## src/rtl/gvt_arbiter.sv

```systemverilog
// Global virtual time arbiter: periodically snapshots per-tile LVTs, reduces them
// serially to the lexicographic minimum of {ts,tb} and publishes it monotonically.
module gvt_arbiter #(
  parameter int N_TILES        = 4,
  parameter int TS_WIDTH       = 32,
  parameter int TB_WIDTH       = 32,
  parameter int LOG_GVT_PERIOD = 5
) (
  input  logic                               clk,
  input  logic                               rst,
  input  logic                               pause,
  input  logic [N_TILES-1:0]                 lvt_valid,
  input  logic [N_TILES-1:0][TS_WIDTH-1:0]   lvt_ts,
  input  logic [N_TILES-1:0][TB_WIDTH-1:0]   lvt_tb,
  output logic [TS_WIDTH-1:0]                gvt_ts,
  output logic [TB_WIDTH-1:0]                gvt_tb,
  output logic                               gvt_valid,
  output logic [7:0]                         regress_count
);

  localparam int KW    = TS_WIDTH + TB_WIDTH;
  localparam int IDX_W = (N_TILES > 1) ? $clog2(N_TILES) : 1;
  localparam logic [LOG_GVT_PERIOD-1:0] CNT_MAX  = '1;
  localparam logic [IDX_W-1:0]          IDX_LAST = IDX_W'(N_TILES - 1);

  typedef enum logic [1:0] {
    S_IDLE,
    S_SAMPLE,
    S_REDUCE,
    S_PUBLISH
  } state_t;

  state_t                       r_state;
  logic [LOG_GVT_PERIOD-1:0]    r_cnt;
  logic [N_TILES-1:0][KW-1:0]   r_snap;
  logic [KW-1:0]                r_cand;
  logic [IDX_W-1:0]             r_idx;
  logic [TS_WIDTH-1:0]          r_gvt_ts;
  logic [TB_WIDTH-1:0]          r_gvt_tb;
  logic                         r_gvt_valid;
  logic [7:0]                   r_regress;

  logic [KW-1:0] w_snap_key;
  logic [KW-1:0] w_gvt_key;
  logic          w_all_valid;

  assign w_snap_key  = r_snap[r_idx];
  assign w_gvt_key   = {r_gvt_ts, r_gvt_tb};
  assign w_all_valid = &lvt_valid;

  always_ff @(posedge clk or posedge rst) begin
    if (rst) begin
      r_state     <= S_IDLE;
      r_cnt       <= '0;
      r_snap      <= '0;
      r_cand      <= '0;
      r_idx       <= '0;
      r_gvt_ts    <= '0;
      r_gvt_tb    <= '0;
      r_gvt_valid <= 1'b0;
      r_regress   <= '0;
    end else begin
      r_gvt_valid <= 1'b0;
      case (r_state)
        S_IDLE: begin
          // At terminal count the counter parks and the launch is retried each cycle
          if (!pause) begin
            if (r_cnt != CNT_MAX)
              r_cnt <= r_cnt + 1'b1;
            else if (w_all_valid)
              r_state <= S_SAMPLE;
          end
        end
        S_SAMPLE: begin
          for (int i = 0; i < N_TILES; i++)
            r_snap[i] <= {lvt_ts[i], lvt_tb[i]};
          r_cand  <= '1;
          r_idx   <= '0;
          r_state <= S_REDUCE;
        end
        S_REDUCE: begin
          if (w_snap_key < r_cand)
            r_cand <= w_snap_key;
          if (r_idx == IDX_LAST)
            r_state <= S_PUBLISH;
          else
            r_idx <= r_idx + 1'b1;
        end
        S_PUBLISH: begin
          // GVT must never move backwards; a smaller candidate is only counted
          if (r_cand >= w_gvt_key)
            {r_gvt_ts, r_gvt_tb} <= r_cand;
          else if (r_regress != 8'hFF)
            r_regress <= r_regress + 8'd1;
          r_gvt_valid <= 1'b1;
          r_cnt       <= '0;
          r_state     <= S_IDLE;
        end
        default: r_state <= S_IDLE;
      endcase
    end
  end

  assign gvt_ts        = r_gvt_ts;
  assign gvt_tb        = r_gvt_tb;
  assign gvt_valid     = r_gvt_valid;
  assign regress_count = r_regress;

endmodule

```

## config.mk

```make
export PLATFORM = ihp-sg13g2
export DESIGN_NAME = gvt_arbiter
export DESIGN_NICKNAME = d
export VERILOG_FILES = /design/src/rtl/gvt_arbiter.sv
export SDC_FILE = /design/constraint.sdc
export NUM_CORES = 1
export LEC_CHECK = 0
export BUFFER_PORTS_ARGS = -buffer_cell sg13g2_buf_2
export CAP_MARGIN = 20
export CELL_PAD_IN_SITES_DETAIL_PLACEMENT = 1
export CELL_PAD_IN_SITES_GLOBAL_PLACEMENT = 2
export CORE_MARGIN = 20
export CORE_UTILIZATION = 41
export CTS_CLUSTER_DIAMETER = 150
export DETAILED_ROUTE_END_ITERATION = 16
export PLACE_DENSITY = 0.87
export REMOVE_ABC_BUFFERS = 1
export SLEW_MARGIN = 5
export SYNTH_ARGS = -nofsm -noshare
export SYNTH_HDL_FRONTEND = slang
export SYNTH_SLANG_ARGS = --single-unit
```

## constraint.sdc

```tcl
create_clock -name clk -period 10.7 [get_ports clk]
set_clock_uncertainty 0.2 [all_clocks]
set_input_delay 1.07 -clock clk [delete_from_list [all_inputs] [get_ports clk]]
set_output_delay 1.07 -clock clk [all_outputs]
set_load 0.05 [all_outputs]
```

; ---- Word level (Yosys, flattened, before mapping)
; Cells that the tools add are included.
[word_totals]
regBits = 402
input_bits = 263
out_inout_bits = 73
word_cells = 57
[classes]
n_addsub = 3
order_cmp = 3
eq_ne = 13
muxes = 15
n_bitwise = 1
n_reduce_logical = 10
[ops]
columns = cell, n
row1 = 64-bit binary-select mux with 2-bit select, 1
row2 = 64-bit two-way mux, 2
row3 = 64-bit case mux with 2 select lines, 1
row4 = 64-bit >= comparator, 1
row5 = 64-bit less-than comparator, 1
row6 = 2-bit != test (second input constant), 7
row7 = 2-bit two-way mux, 5
row8 = 5-bit two-way mux, 2
row9 = 5-bit case mux with 2 select lines, 1
row10 = 8-bit by 1-bit adder with 8-bit output (second input constant), 1
row11 = 8-bit != test (second input constant), 1
row12 = 2-bit case mux with 4 select lines, 1
row13 = 4-bit AND reduction, 2
row14 = 2-bit equality test (second input constant), 3
row15 = 2-bit AND reduction, 3
row16 = 3-bit AND reduction, 2
row17 = 5-bit by 1-bit adder with 5-bit output (second input constant), 1
row18 = 5-bit != test (second input constant), 1
row19 = 2-bit case mux with 2 select lines, 1
row20 = 2-bit nonzero test, 2
row21 = 2-bit by 3-bit less-than comparator with 1-bit output (second input constant), 1
row22 = 2-bit by 1-bit adder with 2-bit output (second input constant), 1
row23 = 2-bit by 1-bit equality test with 1-bit output (second input constant), 1
row24 = 2-bit zero test, 1
row25 = other kinds (2), 2

; ---- Logic depth before layout (Yosys ltp)
; Gate-level depths: netlist of the first run.
[logic_depth]
depth_word = 5
depth_mapped = 17
ltp_nobuf = 10

; ---- Worst setup path after synthesis of the first run
; No wires, ideal clock.
[synth_path]
path_kind = register to register
from = register r_idx[0]
to = register r_cand[23]
setup_time_ns = 0.139
arrival_time_ns = 1.925
required_time_ns = 10.361
path_slack_ns = 8.436
path_stages_with_launch = 15
n_path_buf = 6
synth_period_minus_slack_ns = 2.264
cell_sequence = dfrbpq_1 -> buf_16 -> buf_16 -> buf_8 -> mux4_1 -> xnor2_1 -> nor4_1 -> nand3_1 -> or4_1 -> a221oi_1 -> a21oi_2 -> buf_8 -> buf_16 -> buf_16 -> a221oi_1
[synth_via]
elab_chain_len = 5
elab_cells_between_ends = 7
cone_classes = 1 x order compare / 1 x eq/ne / 4 x mux / 1 x reduce/logical
[synth_rtl]
columns = item, line_no
row1 = start: declaration, 37  ; logic [IDX_W-1:0] r_idx;
row2 = start signal: assignment, 87  ; r_idx <= r_idx + 1'b1;
row3 = 64-bit binary-select mux with 2-bit select (*), 47  ; assign w_snap_key = r_snap[r_idx];
row4 = 64-bit two-way mux (not written as such) (*), 47
row5 = 64-bit less-than comparator, 82  ; if (w_snap_key < r_cand)
row6 = 2-bit != test (no source line), n/a
row7 = 2-bit AND reduction (no source line), n/a
row8 = end signal: assignment, 83  ; r_cand <= w_snap_key;
row9 = end: declaration, 36  ; logic [KW-1:0] r_cand;
; Every way passes the cells marked *; elsewhere a longest branch is shown, timed or not. The select of a mux whose other input is x is not followed.
; A chain may end at the register's enable or synchronous reset.

; ---- Final worst setup path of the first run
[layout_path]
from = register r_idx[0]
to = register r_cand[37]
; The elaborated chain is that of the path after synthesis.

==> metrics list, run 1 <==
- The flow ran to the end, and the final reports show no timing, DRC or antenna violations.
* Vertical die dimension: 340 um
- In this run the mean area of a mapped cell was 21.8 um2.
* Sequential area share after synthesis: 0.534
- Antenna violations before repair: 0
- Across the run, the number of max-cap violations was 0.
* Number of vias after detailed routing: 14344
* Final setup violation count: 0
* Clk network pwr share: 0.181
- RSZ-0062 raised after global routing: no
- The flow inserted 0 tap cells.
* Filler cell count: 5449
* First-pass iteration count of the detailed router: 5
- From synthesis to final layout, the design area changed by 14.8%.
- Of the total power, registers draw 0.467.
* VDD IR-drop max: 2.43 mV
* I/O pin count: 336
* Cell with the most instances on the worst path: sg13g2_buf_1
- CP Launch Type: flip-flop
* Net count reported at finish: 2376
* Pwr/cell area: 177 nW/um2
* Post-DR vias/cell: 6.78
* Post-CTS Setup Repair Bufs: 0
* Deepest clock path buffer count: 3
- Data arrives at the worst endpoint at 4380 ps.
* Synthesized cell area: 36900 um2
- Global-route usage over all layers: 0.0905
* Final worst-path setup slack: 6260 ps
* Slew at the pin closest to its max-slew limit: 448 ps
* Fraction of power spent switching nets: 0.297
* Largest stage delay, worst path: 370 ps
- The number of antenna diodes in the final layout is 0.
- Entering global routing, the biggest net connects 9 pins.
* Worst hold-check path type: reg -> reg
* Die area: 116000 um2
- At the later pin of the worst-skew pair, clock insertion delay measures 290 ps.
- Final routed wire length divided by cell count: 38.8 um
- Maximum clock frequency: 225 MHz
- CP cell instances: buf_1, buf_1, buf_1, buf_1, mux4_1, xnor2_1, nor4_1, and3_1, and4_1, nand4_1, nand4_1, a21oi_2, buf_1, buf_1, buf_1, buf_1, buf_1, a221oi_1
- Final cell area excluding filler cells: 42400 um2
* Slew Limit Headroom: 0.821
- The share of total power dissipated in combinational logic is 0.352.
* Count of port buffers added during placement: 335
- Overall overflow remaining after global route: 0
- The wire-length estimate of the detail-placed layout is 66000 um.
- Post-CTS sizing: 0
- Slew Limit Fails: 0
- For this design, the CTS-stage hold fixing added 0 buffers.
- The number of different library cells used by synthesis comes to 36.
- After the first detailed-routing iteration, the DRC count stood at 721.
* Cell count after synthesis: 1694
- The clock tree synthesis step divided the H-tree into 3 levels.
- Number of warnings reported in the yosys synthesis log: 1
- In the finished design, the share of the clock period the worst path needs comes to 0.415.
- Wires add up to 82200 um.
* Fraction of the core area covered by cells at the end of the flow: 0.480
- The max-fanout violation count came to 0.
* Initial core utilization: 0.418
- TritonCTS clock tree: done
- The floorplan step set the die width to 340 um.
- Critical path buffer and inverter count: 9
* Internal Power: 0.00526 W
- Minimum setup slack after placement: 6230 ps
- Setup TNS: 0 ps
* Number of sinks handled by clock tree synthesis: 402
- Number of cell rows: 78
* Post-route ant nets: 0
- After layout, the minimum clock period comes to 4440 ps.
* Global-route wire length before repair: 123000 um
- Switching power summed over all nets: 0.00223 W
- Largest driver fanout on the critical path: 8
- Required time worst endpoint: 10640 ps
- The count of endpoints failing hold in the final timing report came to 0.
- The placed instances occupy a cell area of 39400 um2.
- The floorplan step defined a core boundary enclosing 88300 um2.
- After clock tree synthesis, the clock-pin slew on the worst setup and hold paths is 20 ps.
- The congestion estimate from routability-driven global placement came to 0.551.
* Kind of cell with the highest combined delay on the critical path: buffers and inverters
- Vias in the first global route: 16031
* Share of post-route cells with drive strength above 1: 0.193
- Slowest library cell on the worst path: sg13g2_buf_1
* Number of buffers created by CTS: 60
- The tree is rooted in a sg13g2_buf_16.
- In this run the static leakage power is 3010 nW.
- Detailed-route DRC error count: 0
- Across all hold checks on the routed design, the worst slack comes to 94.2 ps.
* Category of the critical setup timing path: reg -> reg
- Kind of end point of the critical path: flip-flop
- Number of flip-flops and latches in the synthesized netlist: 402
-- worst register-to-register path, stage delays in order (launching register included) --
cell,delay [ps]
sg13g2_dfrbpq_1,250
sg13g2_buf_1,340
sg13g2_buf_1,370
sg13g2_buf_1,360
sg13g2_buf_1,370
sg13g2_mux4_1,370
sg13g2_xnor2_1,130
sg13g2_nor4_1,240
sg13g2_and3_1,170
sg13g2_and4_1,150
sg13g2_nand4_1,90
sg13g2_nand4_1,100
sg13g2_a21oi_2,80
sg13g2_buf_1,150
sg13g2_buf_1,210
sg13g2_buf_1,170
sg13g2_buf_1,160
sg13g2_buf_1,170
sg13g2_a221oi_1,190
-- power groups by stage --
stage	Sequential (W)	Combinational [W]	Clock [W]
after floorplan	0.00368	0.00255	0
after global placement	0.00348	0.00256	0
after detailed placement	0.00351	0.00264	0
after CTS	0.00350	0.00266	0.00137
after global routing	0.00357	0.00288	0.00142
final	0.00350	0.00264	0.00136
-- cells by family after synthesis --
family,synth area share
AO/OA/AOI/OAI,0.0646
XOR/XNOR,0.0228
buffers and inverters,0.0687
flip-flops,0.534
multiplexers,0.222
AND/OR/NAND/NOR,0.0880
-- final cells by class --
type                    count  area (um2)  area share
repair buffers            512        4320       0.102
flip-flops and latches    402       19700       0.465
clock buffers              66        2990      0.0706
inverters                 128         697      0.0164
multi-input cells        1009       14700       0.346
-- metrics by stage --
step                      total power, W  instances
after global routing             0.00786       2117
after global placement           0.00604       2051
after detailed placement         0.00615       2051
final                            0.00750       2117
after floorplan                  0.00623       1539
after CTS                        0.00753       2117
-- synth_stat cells --
cell type          n  area (um2)
sg13g2_xor2_1     19         276
sg13g2_nor2_1     42         305
sg13g2_mux2_1    318        5770
sg13g2_nor2b_2     1        12.7
sg13g2_xnor2_1    39         566
sg13g2_nand3b_1    3        38.1
sg13g2_nor2b_1    32         290
sg13g2_or3_1       2        25.4
sg13g2_nor3_2      1        16.3
sg13g2_buf_16      6         272
sg13g2_nor3_1     70         635
sg13g2_a22oi_1    21         228
sg13g2_dfrbpq_1  402       19700
sg13g2_buf_2       8        72.6
sg13g2_and2_1     10        90.7
sg13g2_a221oi_1   73        1060
sg13g2_buf_1     101         733
sg13g2_o21ai_1    74         671
sg13g2_buf_8      20         472
sg13g2_and3_1      4        50.8
sg13g2_a21oi_2     1        14.5
sg13g2_nor4_2      3        65.3
sg13g2_nand2_1    65         472
sg13g2_or4_1       4        58.1
sg13g2_nand4_1    18         196
sg13g2_mux4_1     64        2440
sg13g2_a21oi_1    37         336
sg13g2_nand2_2     1        10.9
sg13g2_nor4_1     12         131
sg13g2_nand2b_1   59         535
sg13g2_inv_1     128         697
sg13g2_nand3_1    14         127
sg13g2_a21o_1      6        76.2
sg13g2_buf_4      20         290
sg13g2_and4_1      8         116
sg13g2_or2_1       8        72.6
-- final timing paths --
check / cells after the start / end / slack [ps] / start
worst max-delay path: 18 / r_cand[37]$_DFFE_PP0P_ / 6260 / r_idx[0]$_DFFE_PP0P_
worst min-delay path: 2 / r_cnt[4]$_DFFE_PP0P_ / 90 / r_cnt[4]$_DFFE_PP0P_
worst max register to register: 18 / r_cand[37]$_DFFE_PP0P_ / 6260 / r_idx[0]$_DFFE_PP0P_
worst min register to register: 2 / r_cnt[4]$_DFFE_PP0P_ / 90 / r_cnt[4]$_DFFE_PP0P_
max in group asynchronous: 9 / r_snap[40]$_DFFE_PP0P_ / 7540 / rst
min in group asynchronous: 2 / r_snap[227]$_DFFE_PP0P_ / 910 / rst
-- metal layers --
metal,routed length (um),global-route usage,vias to the layer above
Metal4,940,0.000582,2
Metal5,12,0,-
Metal1,-,-,7274
Metal3,36000,0.143,142
Metal2,45300,0.227,6926
-- sequential cells by signal (all words and copies together) (netlist names) --
name           cells
r_cnt              5
gvt_tb            32
gvt_ts            32
regress_count      8
r_cand            64
r_idx              2
gvt_valid          1
r_state            2
r_snap           256
-- cells in the final DEF, fill, tap and decap left out, types with 10 or more instances in the layout --
cell	count
sg13g2_dfrbpq_1	402
sg13g2_buf_2	335
sg13g2_mux2_1	318
sg13g2_buf_1	177
sg13g2_inv_1	128
sg13g2_o21ai_1	74
sg13g2_a221oi_1	73
sg13g2_nor3_1	70
sg13g2_buf_16	66
sg13g2_nand2_1	65
sg13g2_mux4_1	64
sg13g2_nand2b_1	59
sg13g2_nor2_1	42
sg13g2_xnor2_1	39
sg13g2_a21oi_1	37
sg13g2_nor2b_1	32
sg13g2_a22oi_1	21
sg13g2_xor2_1	19
sg13g2_nand4_1	18
sg13g2_nand3_1	14
sg13g2_nor4_1	12
sg13g2_and2_1	10
Power figures use the tool's default switching activity.
==> inputs of run 2 (changes only) <==
==> constraint.sdc (replaced) <==
create_clock -name clk -period 4.49 [get_ports clk]
set_clock_uncertainty 0.2 [all_clocks]
set_input_delay 0.449 -clock clk [delete_from_list [all_inputs] [get_ports clk]]
set_output_delay 0.449 -clock clk [all_outputs]
set_load 0.05 [all_outputs]
==> run 2 against run 1 <==
Effect of this change:
- sequential power rose by 140%
- setup slack got worse by 5600 ps
- critical endpoint is now r_cand[30]$_DFFE_PP0P_
- largest power group unchanged
- via count rose by 0.57%
- fmax rose by 16%
==> metrics list, run 2 (same netlist as run 1, synthesis figures left out) <==
- The critical path is of the reg -> reg type.
- Entering global routing, the biggest net connects 9 pins.
- Counting cells, the worst reg-to-reg path comes to 16.
- After detailed routing, the wire length on Metal2 is 44900 um.
* Final critical-path share of the clock period: 0.849
- Largest stage delay, worst path: 380 ps
* Global-route wire length before repair: 124000 um
- Total power for the finished layout comes to 0.0179 W.
- For the pin with the worst max-slew slack, the measured transition is 486 ps.
* Number of flip-flops in the largest register: 256
* Start of the worst register-to-register path: r_idx[0]$_DFFE_PP0P_
- Overall overflow remaining after global route: 0
- Register bank with the most flops: r_snap
* RSZ-0062 raised after global routing: no
- The floorplan has 78 rows.
- I/O pin count: 336
- Root buffer cell: sg13g2_buf_16
- In this run the remaining antenna-violating nets after routing total 0.
- The tree built by TritonCTS fans out to 402 sinks.
- After layout, the minimum clock period comes to 3810 ps.
- The critical path contains buffers and inverters numbering 6 combined.
* Number of max-fanout violations in the final report: 0
- Final setup violation count: 0
* Top flop regs: r_snap x256, r_cand x64
- Detailed routing placed a total of 36900 um of wire on Metal3.
- Post-CTS Setup Repair Bufs: 0
- CP Launch Type: flip-flop
- Register-to-Register Setup Slack: 680 ps
* Top library cells by usage in the layout, fill and taps aside: sg13g2_dfrbpq_1 (402), sg13g2_buf_2 (345), sg13g2_mux2_1 (318)
- Die area: 116000 um2
* Detailed-route DRC error count: 0
- The worst-case IR drop observed on VDD is 10.8 mV.
* Cell with the most instances on the worst path: sg13g2_buf_1
* Vias in the first global route: 16077
- Slew Limit Headroom: 0.806
- Walking the worst path, the cells encountered are buf_1, buf_1, mux4_1, xnor2_1, nor4_1, and3_1, and4_1, nand4_1, nand4_1, a21oi_2, buf_1, buf_1, buf_1, buf_1, nor3_1, a221oi_1.
- First-pass iteration count of the detailed router: 4
* Insertion delay to the later sink of the worst-skew pair: 290 ps
* Initial detailed-routing violation count: 650
- Vertical die dimension: 340 um
- Pwr/cell area: 421 nW/um2
* Kind of cell with the highest combined delay on the critical path: buffers and inverters
- At the end of routability-driven placement, the weighted congestion stood at 0.552.
- In this run the number of H-tree levels came out at 3.
* Net count reported at finish: 2382
- Dividing the detail-routed wire length by the instance count gives 39.1 um.
- Kind of end point of the critical path: flip-flop
* Total Metal4 wirelength after detailed routing: 1280 um
- Number of vias after detailed routing: 14426
* Pleak: 3000 nW
* Number of antenna repair diodes: 0
* Capturing point of the worst reg2reg path: r_cand[30]$_DFFE_PP0P_
- TritonCTS clock tree: done
- Post-CTS sizing: 0
- Clock Pin Slew Worst Setup and Hold Paths: 30 ps
* Hold slack: 104 ps
* Number of buffers created by CTS: 60
- Largest driver fanout on the critical path: 8
- Data on the critical path is required at its endpoint by 4440 ps.
* Antenna violations before repair: 0
* Post-DR vias/cell: 6.80
* Max Cap Violations: 0
* Final hold viol count: 0
* Total of hold buffers inserted after clock tree synthesis: 0
* Most common library cell in the layout ignoring fill and taps: sg13g2_dfrbpq_1
- DR top layer: Metal4
* N_taps: 0
- The critical path ends at r_cand[30]$_DFFE_PP0P_.
- The die is 340 um wide.
- For this configuration, the core starts out at a cell density of 0.418.
- Final HPWL DP: 66200 um
- Share of post-route cells with drive strength above 1: 0.197
* Worst hold-check path type: reg -> reg
- Maximum clock frequency: 262 MHz
- Data on the critical path arrives at its endpoint at 3760 ps.
- From synthesis to final layout, the design area changed by 15.0%.
- Deepest clock path buffer count: 3
* Wirelength, routed: 83100 um
- Across every metal layer, demand over resource in global routing totals 0.0914.
* Critical path depth in cells: 16
* First element of the critical path: r_idx[0]$_DFFE_PP0P_
- The core region is 88300 um2.
- Count of port buffers added during placement: 335
- Slew Limit Fails: 0
- The flow ran to the end, and the final reports show no timing, DRC or antenna violations.
* Slowest library cell on the worst path: sg13g2_mux4_1
## run 2: cell count changes in the layout (fill, tap and decap cells not counted)
cell / previous run / this run
sg13g2_buf_1: 177 / 173
sg13g2_buf_2: 335 / 345
## run 2: how the worst min path moves through the flow
stage,cells past startpoint,from,endpoint
floorplan,2,r_cnt[4]$_DFFE_PP0P_,r_cnt[4]$_DFFE_PP0P_
global placement,2,r_cnt[4]$_DFFE_PP0P_,r_cnt[4]$_DFFE_PP0P_
detailed placement,1,regress_count[1]$_DFFE_PP0P_,regress_count[1]$_DFFE_PP0P_
CTS,2,lvt_ts[27],r_snap[59]$_DFFE_PP0P_
global route,2,lvt_ts[27],r_snap[59]$_DFFE_PP0P_
finish,1,regress_count[1]$_DFFE_PP0P_,regress_count[1]$_DFFE_PP0P_
## run 2: cell type report
| class | instances | area, um2 |
|---|---|---|
| fillers | 5435 | 45900 |
| repair buffers | 518 | 4390 |
| flip-flops and latches | 402 | 19700 |
| clock buffers | 66 | 2990 |
| multi-input cells | 1009 | 14700 |
| inverters | 128 | 697 |
## run 2: metal layers
metal,vias to the layer above,global-route usage
Metal1,7275,-
Metal2,6977,0.226
Metal3,174,0.146
Metal4,0,0.00142
Metal5,-,0
## run 2: worst register-to-register path, delay by kind of cell, from the launching register on
kind | cells | stage delay (ps)
AO/OA/AOI/OAI | 2 | 190
XOR/XNOR | 1 | 130
multiplexers | 1 | 390
buffers and inverters | 6 | 1220
AND/OR/NAND/NOR | 6 | 1210
flip-flops | 1 | 350
## run 2: where the power goes
| part | switching, W | internal [W] |
|---|---|---|
| clock | 0.00108 | 0.00213 |
| combinational | 0.00329 | 0.00303 |
| sequential | 0.000958 | 0.00739 |
| total | 0.00533 | 0.0125 |
## run 2: stage by stage
step / cell area (um2) / setup slack, ps / instances / setup TNS [ps] / util
global route: 42500 / 379 / 2123 / 0 / 0.481
global placement: 39500 / 739 / 2057 / 0 / 0.447
detailed placement: 39500 / 672 / 2057 / 0 / 0.447
CTS: 42500 / 631 / 2123 / 0 / 0.481
finish: 42500 / 679 / 2123 / 0 / 0.481
floorplan: 35100 / -5520 / 1539 / -2814880 / -
